===== config.mk =====
export PLATFORM = asap7
export DESIGN_NAME = edram_ctrl
export DESIGN_NICKNAME = d
export VERILOG_FILES = /design/src/rtl/edram_pkg.sv /design/src/rtl/edram_ref_sched.sv /design/src/rtl/edram_ctrl.sv
export SDC_FILE = /design/constraint.sdc
export NUM_CORES = 2
export LEC_CHECK = 0
export BUFFER_PORTS_ARGS = -buffer_cell BUFx3_ASAP7_75t_R
export CAP_MARGIN = 15
export CORE_AREA = 1.2 1.2 43.5 43.7
export CORNER = BC
export CTS_BUF_LIST = BUFx16f_ASAP7_75t_R
export DETAILED_ROUTE_END_ITERATION = 10
export DIE_AREA = 0 0 44.7 44.9
export PLACE_DENSITY = 0.78
export SLEW_MARGIN = 20
export SYNTH_ARGS = -nofsm -noshare
export SYNTH_HDL_FRONTEND = slang
export SYNTH_SLANG_ARGS = --single-unit

===== constraint.sdc =====
# times in ps, capacitances in fF
create_clock -name clk -period 300 [get_ports clk]
set_input_delay 15 -clock clk [delete_from_list [all_inputs] [get_ports clk]]
set_output_delay 15 -clock clk [all_outputs]
set_load 10 [all_outputs]

===== src/rtl/edram_pkg.sv =====
// Shared constants, slot phase numbering and operation types for the edram controller.
package edram_pkg;

    localparam int unsigned EDRAM_ROWS          = 32;
    localparam int unsigned EDRAM_WIDTH         = 325;
    localparam int unsigned EDRAM_REF_INTERVAL  = 16;
    localparam int unsigned EDRAM_REF_MAX_DEFER = 4;
    localparam int unsigned ADDR_W              = $clog2(EDRAM_ROWS);

    // Phase numbers within a 4-clk slot; PH_RDATA/PH_RSP/PH_DATA/PH_WB refer to slot N+1.
    localparam logic [1:0] PH_ISSUE = 2'd0;
    localparam logic [1:0] PH_RDATA = 2'd0;
    localparam logic [1:0] PH_RSP   = 2'd1;
    localparam logic [1:0] PH_DATA  = 2'd2;
    localparam logic [1:0] PH_WB    = 2'd3;

    typedef enum logic [1:0] {
        OP_NONE,
        OP_RD,
        OP_WR,
        OP_REF
    } op_e;

endpackage


===== src/rtl/edram_ref_sched.sv =====
// Refresh scheduler: interval timer, pending/defer tracking and round-robin refresh row.
module edram_ref_sched
    import edram_pkg::*;
#(
    parameter int unsigned REF_INTERVAL  = EDRAM_REF_INTERVAL,
    parameter int unsigned REF_MAX_DEFER = EDRAM_REF_MAX_DEFER
) (
    input  logic              clk,
    input  logic              rst,
    input  logic              slot_tick,
    input  logic              client_win,
    input  logic              ref_issue,
    output logic              ref_pending,
    output logic              ref_force,
    output logic [ADDR_W-1:0] ref_row
);

    localparam int unsigned INT_W = (REF_INTERVAL > 1) ? $clog2(REF_INTERVAL) : 1;
    localparam int unsigned DEF_W = (REF_MAX_DEFER > 0) ? $clog2(REF_MAX_DEFER + 1) : 1;

    logic [INT_W-1:0]  int_cnt_q, int_cnt_d;
    logic [DEF_W-1:0]  defer_q, defer_d;
    logic              pending_q, pending_d;
    logic [ADDR_W-1:0] row_q, row_d;
    logic              expire;

    always_ff @(posedge clk or negedge rst) begin
        if (!rst) begin
            int_cnt_q <= '0;
            defer_q   <= '0;
            pending_q <= 1'b0;
            row_q     <= '0;
        end else begin
            int_cnt_q <= int_cnt_d;
            defer_q   <= defer_d;
            pending_q <= pending_d;
            row_q     <= row_d;
        end
    end

    // An expiry while already pending is absorbed into the single pending flag.
    always_comb begin
        int_cnt_d = int_cnt_q;
        defer_d   = defer_q;
        pending_d = pending_q;
        row_d     = row_q;
        expire    = slot_tick && (int_cnt_q == INT_W'(REF_INTERVAL - 1));
        if (slot_tick) begin
            int_cnt_d = expire ? '0 : int_cnt_q + INT_W'(1);
        end
        if (ref_issue) begin
            pending_d = 1'b0;
            defer_d   = '0;
            row_d     = row_q + ADDR_W'(1);
        end else if (client_win && pending_q) begin
            defer_d = defer_q + DEF_W'(1);
        end
        if (expire) begin
            pending_d = 1'b1;
        end
    end

    assign ref_pending = pending_q;
    assign ref_force   = pending_q && (defer_q == DEF_W'(REF_MAX_DEFER));
    assign ref_row     = row_q;

endmodule


===== src/rtl/edram_ctrl.sv =====
// edram controller: serialises client requests and refreshes into 4-clk slots,
// with a uniform writeback stage in the slot after each issue.
module edram_ctrl
    import edram_pkg::*;
#(
    parameter int unsigned WIDTH         = EDRAM_WIDTH,
    parameter int unsigned REF_INTERVAL  = EDRAM_REF_INTERVAL,
    parameter int unsigned REF_MAX_DEFER = EDRAM_REF_MAX_DEFER
) (
    input  logic              clk,
    input  logic              rst,
    input  logic              req_valid,
    output logic              req_ready,
    input  logic              req_we,
    input  logic [ADDR_W-1:0] req_addr,
    input  logic [WIDTH-1:0]  req_wdata,
    output logic              rsp_valid,
    output logic [WIDTH-1:0]  rsp_data,
    output logic              port_en,
    output logic              port_ref_plus2,
    output logic [ADDR_W-1:0] port_read_addr,
    input  logic [WIDTH-1:0]  port_read_data,
    output logic [ADDR_W-1:0] port_write_addr,
    output logic [WIDTH-1:0]  port_write_data,
    output logic              port_wen_plus3,
    output logic              port_data
);

    logic [1:0]        phase_q, phase_d;
    op_e               iss_op_q, iss_op_d, wb_op_q, wb_op_d;
    logic [ADDR_W-1:0] iss_row_q, iss_row_d, wb_row_q, wb_row_d;
    logic [WIDTH-1:0]  iss_data_q, iss_data_d, wb_data_q, wb_data_d;
    logic [ADDR_W-1:0] rd_addr_q, rd_addr_d;
    logic [ADDR_W-1:0] wr_addr_q, wr_addr_d;
    logic [WIDTH-1:0]  wr_data_q, wr_data_d;
    logic              wen_q, wen_d, pdata_q, pdata_d;
    logic              rsp_valid_q, rsp_valid_d;
    logic [WIDTH-1:0]  rsp_data_q, rsp_data_d;

    logic              is_issue, cli_hazard, ref_hazard, cli_accept, ref_issue;
    logic              ref_pending, ref_force;
    logic [ADDR_W-1:0] ref_row;

    edram_ref_sched #(
        .REF_INTERVAL  (REF_INTERVAL),
        .REF_MAX_DEFER (REF_MAX_DEFER)
    ) u_ref_sched (
        .clk         (clk),
        .rst         (rst),
        .slot_tick   (phase_q == PH_ISSUE),
        .client_win  (cli_accept),
        .ref_issue   (ref_issue),
        .ref_pending (ref_pending),
        .ref_force   (ref_force),
        .ref_row     (ref_row)
    );

    always_ff @(posedge clk or negedge rst) begin
        if (!rst) begin
            phase_q     <= '0;
            iss_op_q    <= OP_NONE;
            iss_row_q   <= '0;
            iss_data_q  <= '0;
            wb_op_q     <= OP_NONE;
            wb_row_q    <= '0;
            wb_data_q   <= '0;
            rd_addr_q   <= '0;
            wr_addr_q   <= '0;
            wr_data_q   <= '0;
            wen_q       <= 1'b0;
            pdata_q     <= 1'b0;
            rsp_valid_q <= 1'b0;
            rsp_data_q  <= '0;
        end else begin
            phase_q     <= phase_d;
            iss_op_q    <= iss_op_d;
            iss_row_q   <= iss_row_d;
            iss_data_q  <= iss_data_d;
            wb_op_q     <= wb_op_d;
            wb_row_q    <= wb_row_d;
            wb_data_q   <= wb_data_d;
            rd_addr_q   <= rd_addr_d;
            wr_addr_q   <= wr_addr_d;
            wr_data_q   <= wr_data_d;
            wen_q       <= wen_d;
            pdata_q     <= pdata_d;
            rsp_valid_q <= rsp_valid_d;
            rsp_data_q  <= rsp_data_d;
        end
    end

    // Phase-0 arbitration; a row still in writeback blocks whichever op would reuse it.
    always_comb begin
        is_issue   = rst && (phase_q == PH_ISSUE);
        cli_hazard = (wb_op_q != OP_NONE) && (wb_row_q == req_addr);
        ref_hazard = (wb_op_q != OP_NONE) && (wb_row_q == ref_row);
        req_ready  = is_issue && !ref_force && !cli_hazard;
        cli_accept = req_valid && req_ready;
        ref_issue  = is_issue && ref_pending && (ref_force || !req_valid) && !ref_hazard;
        port_en        = cli_accept && !req_we;
        port_ref_plus2 = ref_issue;
        if (ref_issue) begin
            port_read_addr = ref_row;
        end else if (port_en) begin
            port_read_addr = req_addr;
        end else begin
            port_read_addr = rd_addr_q;
        end
    end

    // Issue stage captures at phase 0 and hands over to writeback at the slot boundary.
    always_comb begin
        phase_d    = phase_q + 2'd1;
        iss_op_d   = iss_op_q;
        iss_row_d  = iss_row_q;
        iss_data_d = iss_data_q;
        wb_op_d    = wb_op_q;
        wb_row_d   = wb_row_q;
        wb_data_d  = wb_data_q;
        rd_addr_d  = port_read_addr;
        if (is_issue) begin
            iss_op_d = OP_NONE;
            if (ref_issue) begin
                iss_op_d  = OP_REF;
                iss_row_d = ref_row;
            end else if (cli_accept) begin
                iss_op_d   = req_we ? OP_WR : OP_RD;
                iss_row_d  = req_addr;
                iss_data_d = req_wdata;
            end
        end
        if (phase_q == PH_WB) begin
            wb_op_d   = iss_op_q;
            wb_row_d  = iss_row_q;
            wb_data_d = iss_data_q;
        end
    end

    // Writeback-slot outputs, registered one clk ahead of the phase they belong to.
    always_comb begin
        wr_addr_d   = wr_addr_q;
        wr_data_d   = wr_data_q;
        rsp_data_d  = rsp_data_q;
        wen_d       = (phase_d == PH_WB) && (wb_op_q != OP_NONE);
        pdata_d     = (phase_d == PH_DATA) && (wb_op_q == OP_WR);
        rsp_valid_d = (phase_d == PH_RSP) && (wb_op_q == OP_RD);
        if ((phase_q == PH_WB) && (iss_op_q != OP_NONE)) begin
            wr_addr_d = iss_row_q;
        end
        if (pdata_d) begin
            wr_data_d = wb_data_q;
        end
        if ((phase_q == PH_RDATA) && (wb_op_q == OP_RD)) begin
            rsp_data_d = port_read_data;
        end
    end

    assign port_write_addr = wr_addr_q;
    assign port_write_data = wr_data_q;
    assign port_wen_plus3  = wen_q;
    assign port_data       = pdata_q;
    assign rsp_valid       = rsp_valid_q;
    assign rsp_data        = rsp_data_q;

endmodule


===== asap7_excerpts/config.mk =====
# Some lines of asap7/config.mk
# A value set with ?= is a default, which the design's own settings replace.
export DONT_USE_CELLS          = *x1p*_ASAP7* *xp*_ASAP7*
export DONT_USE_CELLS          += SDF* ICG*
export IO_PLACER_H             ?= M4
export IO_PLACER_V             ?= M5
export MIN_ROUTING_LAYER       ?= M2
export MIN_CLK_ROUTING_LAYER   ?= M4
export MAX_ROUTING_LAYER       ?= M7

===== asap7_excerpts/tech.lef =====
# Some lines of asap7/lef/asap7_tech_1x_201209.lef
LAYER M1
  TYPE ROUTING ;
  DIRECTION VERTICAL ;
  PITCH 0.036 ;
  WIDTH 0.018 ;
END M1
LAYER M2
  TYPE ROUTING ;
  DIRECTION HORIZONTAL ;
  WIDTH 0.018 ;
  PITCH 0.045 0.036 ;
END M2
LAYER M3
  TYPE ROUTING ;
  DIRECTION VERTICAL ;
  PITCH 0.036 ;
  WIDTH 0.018 ;
END M3
LAYER M4
  TYPE ROUTING ;
  DIRECTION HORIZONTAL ;
  PITCH 0.048 ;
  WIDTH 0.024 ;
END M4
LAYER M5
  TYPE ROUTING ;
  DIRECTION VERTICAL ;
  PITCH 0.048 ;
  WIDTH 0.024 ;
END M5
LAYER M6
  TYPE ROUTING ;
  DIRECTION HORIZONTAL ;
  PITCH 0.064 ;
  WIDTH 0.032 ;
END M6
LAYER M7
  TYPE ROUTING ;
  DIRECTION VERTICAL ;
  PITCH 0.064 ;
  WIDTH 0.032 ;
  TYPE ROUTING ;
  DIRECTION VERTICAL ;
END M7
# Some lines of asap7/lef/asap7sc7p5t_28_R_1x_220121a.lef
SITE asap7sc7p5t
  CLASS CORE ;
  SIZE 0.054 BY 0.270 ;
END asap7sc7p5t

===== asap7_excerpts/setRC.tcl =====
# Some lines of asap7/setRC.tcl
# kohm/um and fF/um, for estimates until the routed wires are extracted.
set_layer_rc -layer M2 -resistance 4.62311E-02 -capacitance 1.84542E-01
set_layer_rc -layer M3 -resistance 3.63251E-02 -capacitance 1.53955E-01
set_layer_rc -layer M4 -resistance 2.03083E-02 -capacitance 1.89434E-01
set_layer_rc -layer M5 -resistance 1.93005E-02 -capacitance 1.71593E-01
set_layer_rc -layer M6 -resistance 1.18619E-02 -capacitance 1.76146E-01
set_layer_rc -layer M7 -resistance 1.25311E-02 -capacitance 1.47030E-01
set_wire_rc -signal -resistance 3.23151E-02 -capacitance 1.73323E-01
set_wire_rc -clock -resistance 5.13971E-02 -capacitance 1.44549E-01

===== asap7_excerpts/cells.lib =====
/* An excerpt, not the whole library; the values are those that the flow read. It holds, for a
   selection of cell families, the type with the most total area after synthesis. It also covers
   part of the worst setup path after layout. Some of that path's arcs have their delay table, with
   only the index points near the path's slews and loads. Where several tables fit an arc's edges,
   the slowest sets its delay; tables that set no delay on this path are left out. Further tables
   are examples, with their first few index points only. All files have the units and conditions of
   the first. Other cells, attributes and tables are omitted. */
/* asap7/lib/NLDM/asap7sc7p5t_AO_RVT_FF_nldm_211120.lib.gz */
library (asap7sc7p5t_AO_RVT_FF_nldm_211120) {
  delay_model : table_lookup;
  capacitive_load_unit (1,ff);
  leakage_power_unit : "1pW";
  time_unit : "1ps";
  voltage_unit : "1V";
  input_threshold_pct_fall : 50;
  input_threshold_pct_rise : 50;
  nom_temperature : 0;
  nom_voltage : 0.77;
  output_threshold_pct_fall : 50;
  output_threshold_pct_rise : 50;
  slew_lower_threshold_pct_fall : 10;
  slew_lower_threshold_pct_rise : 10;
  slew_upper_threshold_pct_fall : 90;
  slew_upper_threshold_pct_rise : 90;
  operating_conditions (PVT_0P77V_0C) {
    process : 1;
    temperature : 0;
    voltage : 0.77;
  }
  cell (AO21x1_ASAP7_75t_R) {
    area : 0.08748;
    leakage_power () {
      value : 82.0151;
    }
    pin (Y) {
      direction : output;
      function : "(A1 * A2) + (B)";
    }
    pin (A1) {
      direction : input;
      capacitance : 0.620008;
      rise_capacitance : 0.620008;
      fall_capacitance : 0.611597;
    }
    pin (A2) {
      direction : input;
      capacitance : 0.634173;
      rise_capacitance : 0.634173;
      fall_capacitance : 0.634001;
    }
    pin (B) {
      direction : input;
      capacitance : 0.634463;
      rise_capacitance : 0.626818;
      fall_capacitance : 0.634463;
    }
  }
}
/* asap7/lib/NLDM/asap7sc7p5t_INVBUF_RVT_FF_nldm_220122.lib.gz */
library (asap7sc7p5t_INVBUF_RVT_FF_nldm_211120) {
  lu_table_template (delay_template_7x7_x1) {
    variable_1 : input_net_transition;
    variable_2 : total_output_net_capacitance;
  }
  cell (BUFx3_ASAP7_75t_R) {
    area : 0.08748;
    pin (Y) {
      direction : output;
      function : "A";
      timing () {
        related_pin : "A";
        timing_sense : positive_unate;
        timing_type : combinational;
        cell_fall (delay_template_7x7_x1) {
          index_1 ("20, 40, 80");
          index_2 ("1.44, 2.88");
          values ( \
            "16.8735, 18.4813", \
            "21.4569, 23.1935", \
            "27.9178, 29.7985" \
          );
        }
      }
    }
    pin (A) {
      direction : input;
      capacitance : 0.693513;
      rise_capacitance : 0.693366;
      fall_capacitance : 0.693513;
    }
  }
}
/* asap7/lib/NLDM/asap7sc7p5t_OA_RVT_FF_nldm_211120.lib.gz */
library (asap7sc7p5t_OA_RVT_FF_nldm_211120) {
  lu_table_template (delay_template_7x7_x1) {
    variable_1 : input_net_transition;
    variable_2 : total_output_net_capacitance;
  }
  cell (OA21x2_ASAP7_75t_R) {
    area : 0.10206;
    leakage_power () {
      value : 118.393;
    }
    pin (Y) {
      direction : output;
      function : "(A1 * B) + (A2 * B)";
      timing () {
        related_pin : "B";
        timing_sense : positive_unate;
        timing_type : combinational;
        when : "(A1 * !A2)";
        cell_rise (delay_template_7x7_x1) {
          index_1 ("20, 40");
          index_2 ("1.44, 2.88, 5.76");
          values ( \
            "18.9316, 21.4773, 25.8598", \
            "21.713, 24.3251, 28.7729" \
          );
        }
      }
    }
    pin (A1) {
      direction : input;
      capacitance : 0.618357;
      rise_capacitance : 0.61012;
      fall_capacitance : 0.618357;
    }
    pin (A2) {
      direction : input;
      capacitance : 0.64849;
      rise_capacitance : 0.64849;
      fall_capacitance : 0.648421;
    }
    pin (B) {
      direction : input;
      capacitance : 0.636321;
      rise_capacitance : 0.636321;
      fall_capacitance : 0.629252;
    }
  }
}
/* asap7/lib/NLDM/asap7sc7p5t_SIMPLE_RVT_FF_nldm_211120.lib.gz */
library (asap7sc7p5t_SIMPLE_RVT_FF_nldm_250407) {
  lu_table_template (delay_template_7x7) {
    variable_1 : input_net_transition;
    variable_2 : total_output_net_capacitance;
  }
  power_lut_template (power_template_7x7) {
    variable_1 : input_transition_time;
    variable_2 : total_output_net_capacitance;
  }
  cell (NAND2x1_ASAP7_75t_R) {
    area : 0.08748;
    pin (Y) {
      direction : output;
      function : "(!A) + (!B)";
      timing () {
        related_pin : "A";
        timing_sense : negative_unate;
        timing_type : combinational;
        cell_rise (delay_template_7x7) {
          index_1 ("20, 40, 80");
          index_2 ("1.44, 2.88, 5.76");
          values ( \
            "14.6909, 18.764, 26.4519", \
            "19.5726, 24.8797, 33.49", \
            "26.6672, 33.6571, 44.9163" \
          );
        }
      }
    }
    pin (A) {
      direction : input;
      capacitance : 1.07898;
      rise_capacitance : 1.07898;
      fall_capacitance : 1.04531;
    }
    pin (B) {
      direction : input;
      capacitance : 1.08055;
      rise_capacitance : 1.07894;
      fall_capacitance : 1.08055;
    }
  }
  cell (NOR2x1_ASAP7_75t_R) {
    area : 0.08748;
    cell_leakage_power : 45.8729;
    leakage_power () {
      value : 45.8729;
    }
    pin (Y) {
      direction : output;
      function : "(!A * !B)";
      internal_power () {
        related_pin : "B";
        rise_power (power_template_7x7) {
          index_1 ("5, 10, 20");
          index_2 ("0.72, 1.44");
          values ( \
            "0.582777, 0.596245", \
            "0.567803, 0.578972", \
            "0.565157, 0.570824" \
          );
        }
      }
    }
    pin (A) {
      direction : input;
      capacitance : 1.08944;
      rise_capacitance : 1.05275;
      fall_capacitance : 1.08944;
    }
    pin (B) {
      direction : input;
      capacitance : 1.10419;
      rise_capacitance : 1.10419;
      fall_capacitance : 1.10223;
    }
  }
  cell (OR4x1_ASAP7_75t_R) {
    area : 0.10206;
    pin (Y) {
      direction : output;
      function : "(A) + (B) + (C) + (D)";
      timing () {
        related_pin : "C";
        timing_sense : positive_unate;
        timing_type : combinational;
        cell_fall (delay_template_7x7) {
          index_1 ("5, 10");
          index_2 ("1.44, 2.88");
          values ( \
            "27.8934, 32.5978", \
            "28.7735, 33.4832" \
          );
        }
      }
    }
    pin (A) {
      direction : input;
      capacitance : 0.65693;
      rise_capacitance : 0.65693;
      fall_capacitance : 0.65538;
    }
    pin (B) {
      direction : input;
      capacitance : 0.613645;
      rise_capacitance : 0.602144;
      fall_capacitance : 0.613645;
    }
    pin (C) {
      direction : input;
      capacitance : 0.612334;
      rise_capacitance : 0.599666;
      fall_capacitance : 0.612334;
    }
    pin (D) {
      direction : input;
      capacitance : 0.630443;
      rise_capacitance : 0.61667;
      fall_capacitance : 0.630443;
    }
  }
}
/* asap7/lib/NLDM/asap7sc7p5t_SEQ_RVT_FF_nldm_220123.lib */
library (asap7sc7p5t_SEQ_RVT_FF_nldm_220123) {
  power_lut_template (passive_power_template_7x1) {
    variable_1 : input_transition_time;
  }
  cell (DFFASRHQNx1_ASAP7_75t_R) {
    area : 0.37908;
    leakage_power () {
      value : 190.671;
    }
    pin (QN) {
      direction : output;
      function : "IQN";
    }
    pin (CLK) {
      direction : input;
      capacitance : 0.503152;
      rise_capacitance : 0.503152;
      fall_capacitance : 0.502958;
      internal_power () {
        when : "(!D * !RESETN * !SETN * !QN)";
        rise_power (passive_power_template_7x1) {
          index_1 ("5, 10");
          values ( \
            "0.3345, 0.32966" \
          );
        }
      }
    }
    pin (D) {
      direction : input;
      capacitance : 0.623429;
      rise_capacitance : 0.623429;
      fall_capacitance : 0.620511;
    }
    pin (RESETN) {
      direction : input;
      capacitance : 0.802909;
      rise_capacitance : 0.802909;
      fall_capacitance : 0.800303;
    }
    pin (SETN) {
      direction : input;
      capacitance : 1.16446;
      rise_capacitance : 1.16211;
      fall_capacitance : 1.16446;
    }
    ff (IQN,IQNN) {
      clear : "!SETN";
      clocked_on : "CLK";
      next_state : "!D";
      preset : "!RESETN";
    }
  }
}

# Cells and area after synthesis, for the excerpt's cell types
# synth_cells_by_type
cell	n	total_area_um2
DFFASRHQNx1	1342	508.725
NOR2x1	659	57.649
AO21x1	654	57.212
OA21x2	348	35.517
NAND2x1	343	30.006
BUFx3	35	3.062
OR4x1	2	0.204
other types (21)	1660	126.292
all cells	5043	818.667

# Worst setup path after layout, arc by arc
# Extracted parasitics: loads include the wires, and delays are computed at the effective capacitance, not at the whole load.
# layout_path_start
kind	register to output
launch_clk_at_ps	76.6
# layout_arcs
cell	arc	edge_in_out	wire_delay_in_ps	input_transition_ps	fanout	load_fF	arc_delay_ps	t_out_ps
DFFASRHQNx1	CLK->QN	rise->fall	0.0	23.1	2	1.91	47.4	124.0
BUFx3	A->Y	fall->fall	0.1	22.1	2	1.95	17.9	142.0
XOR2x2	A->Y	fall->fall	0.1	7.2	1	0.76	18.2	160.3
OR4x1	C->Y	fall->fall	0.1	6.9	2	1.65	28.9	189.2
OA211x2	A1->Y	fall->fall	0.1	15.0	6	10.07	36.8	226.1
NAND2x1	A->Y	fall->rise	1.2	34.8	2	1.53	18.6	245.9
OA21x2	B->Y	rise->rise	0.1	20.2	2	2.36	20.5	266.5
BUFx6f	A->Y	rise->rise	0.3	11.6	1	12.19	15.4	282.1
# layout_capture
t_arrival_ps	287.2
required_ps	285.0
path_slack_ps	-2.2

==> metrics.txt <==
Peak VDD IR=between 10000 and 15000 µV; FF+latch area=508.7 µm²; Pint=16020 µW; placer congestion estimate=0.7005; Least-Margin Pin Slew=329.8 ps; top-count cell post-synth=DFFASRHQNx1; via count=81085; clk root buf=BUFx16f; synth cell count leaders=DFFASRHQNx1, INVx1, NOR2x1; crit start category=flop; Power, Total=28210 µW; Detail Route Antenna Nets=0; Synth cell types=28; Post-synth ARST share=1.000; status=finished, violations left; H-tree levels=3; TritonCTS clock tree=done; Setup TNS Final=-7.562 ps; failing checks=slew limit, setup timing; Final Hold Vio Count=0; vias in the first global route=59823; Max-slew headroom=-0.03077; final wirelength=roughly 33000 µm; DRC Markers=0; DIE AREA=2007 µm²; Fill cells=5294; RSZ-0062 raised after global routing=true; nets=11542; worst path arrival time=287 ps; Fmax=between 3000 and 4000 MHz; dpl cell area=997.3 µm²; Die H=44.90 µm; register area share after synthesis=0.6214; Core ar.=1779 µm²; PwrDens=22310 nW/µm²; IO Pins=1325; Sw Pwr=12190 µW; crit share post-route=1.007; post-DP HPWL=approximately 16000 µm; grt total ovfl=0; first-pass GRT wire length=35660 µm; minimum clock period after layout=302.2 ps; Initial Utilization=0.4603; Synth top area share=0.6214; syn_area_per_cell=0.1623 µm²; Port Buf Inserts=1324; die width=44.70 µm; Max Used Layer=M7; final worst slack=-2.212 ps; clk_skew=around 11 ps; M3 routed WL=16510 µm; clock tree buffer depth=3; Yosys top cell by area=DFFASRHQNx1; CTS Buf Count=70; clock-pin slew on the worst setup and hold paths=23 ps; Area contributors post-synth=DFFASRHQNx1, NOR2x1, AO21x1; worst slack at placement=around 36 ps; share of cells above drive strength 1=0.5077; FP Rows=around 160; fin area=1264 µm²; Worst setup EP type=output port; GRT Overall Usage=0.1410; power share of the sequential group=0.352; WL/cell=2.894 µm; multi-input logic area=around 260 µm²; Sw Ratio=0.4321; Ys Warns=1; flops & latches, synth=between 1000 and 1500; worst min path class=in -> reg; Worst EP required=285 ps; Clk pwr share=0.172; Max Cap Viol=0; largest net degree at the start of global routing=132; clk sink count=1342; synthesized cell area=between 800 and 900 µm²; WL M2=7615 µm; Final Slew Violations=26; Comb power frac=0.477; Crit Path Class=reg -> out; cells after synthesis=5043; Final Setup Violations=6; ys flop type=DFFASRHQNx1; ant diodes=0; First DRT Iteration DRCs=2461; Clock Latency Late Sink=77 ps; Routed M4 length=6008 µm; Area growth syn-to-layout=54.42%; vias per inst=7.160; 1st-pass router iterations=5; Fin Hold WS=1.892 ps; worst-path fanout max=6; leakage power=0.6199 µW
critical path, cell delays in order (launching register included):
cell	delay [ps]
DFFASRHQNx1	47
BUFx3	18
XOR2x2	18
OR4x1	29
OA211x2	37
NAND2x1	19
OA21x2	20
BUFx6f	15
layout by cell type (no fill, tap or decap), drive strengths merged, types with 5 or more instances in the layout:
master and instances:
BUF 4795, AND2 332, AND4 5, OA211 7, OAI21 8, OR2 6, DFFASRHQN 1342, NAND2 343
TIEHI 1342, AOI21 336, OA21 348, XOR2 11, INV 719, AO21 654, XNOR2 6, NOR2 659
stage by stage:
step | std cells | utilization
3_5_place_dp | 7945 | 0.5607
6_report | 11325 | 0.7108
4_1_cts | 9712 | 0.6442
3_3_place_gp | 7945 | 0.5607
2_1_floorplan | 6384 | -
5_1_grt | 11325 | 0.7108
logic make-up after synthesis:
group	after synthesis	share of synthesized area
flip-flops	1342	0.6214
other	1	0.00005343
AND/OR/NAND/NOR	1355	0.1449
buffers and inverters	970	0.06600
XOR/XNOR	17	0.003366
AO/OA/AOI/OAI	1358	0.1643
area by class of cell:
| class | instances | share of cell area |
|---|---|---|
| flip-flops and latches | 1342 | 0.4024 |
| repair buffers | 4723 | 0.2942 |
| multi-input cells | 2732 | 0.2028 |
| tie cells | 1342 | 0.04643 |
| inverters | 672 | 0.02325 |
| clock buffers | 72 | 0.01827 |
| well taps | 391 | 0.009019 |
| clock inverters | 51 | 0.003691 |
worst paths after layout:
check	cells after the start	to	slack, ps	from
min	6	iss_data_q[279]$_DFFE_PN0P_	2	req_wdata[279]
max reg2reg	9	iss_data_q[108]$_DFFE_PN0P_	-1	wb_row_q[1]$_DFFE_PN0P_
max in group asynchronous	7	iss_data_q[24]$_DFFE_PN0P_	100	rst
min in group asynchronous	5	iss_data_q[153]$_DFFE_PN0P_	7	rst
max	7	port_read_addr[3]	-2	wb_row_q[1]$_DFFE_PN0P_
min reg2reg	1	wb_data_q[5]$_DFFE_PN0P_	41	wb_data_q[5]$_DFFE_PN0P_
state kept, by name, summed over array words and instances, names as in the netlist, 3 cells and up:
register	count
u_ref_sched.ref_row	5
rsp_data	325
port_write_addr	5
u_ref_sched.int_cnt_q	4
wb_data_q	325
iss_data_q	325
port_write_data	325
iss_row_q	5
rd_addr_q	5
u_ref_sched.defer_q	3
wb_row_q	5
repair_timing:
action,4_1_cts,5_1_grt
gates resized for setup,17,0
gates cloned,2,0
endpoints found under the setup margin,7,5
pin swaps,6,6
setup buffers,21,0
hold endpoints to repair,1238,663
hold buffers,1621,1610
routing by layer:
| layer | up-vias | track usage |
|---|---|---|
| M4 | 2032 | 0.06295 |
| M1 | 25942 | - |
| M5 | 44 | 0.05021 |
| M6 | 8 | 0.002008 |
| M7 | - | 0 |
| M3 | 11342 | 0.2849 |
| M2 | 41717 | 0.2989 |
power by group through the flow:
stage / clock network, µW / logic [µW] / registers, µW
2_1_floorplan: 0 / 8020 / 9670
3_3_place_gp: 0 / 11000 / 9830
3_5_place_dp: 0 / 11100 / 9860
4_1_cts: 4740 / 12300 / 9720
5_1_grt: 4960 / 13600 / 9950
6_report: 4840 / 13400 / 9920
No activity file was read; power rests on OpenSTA's default activity.
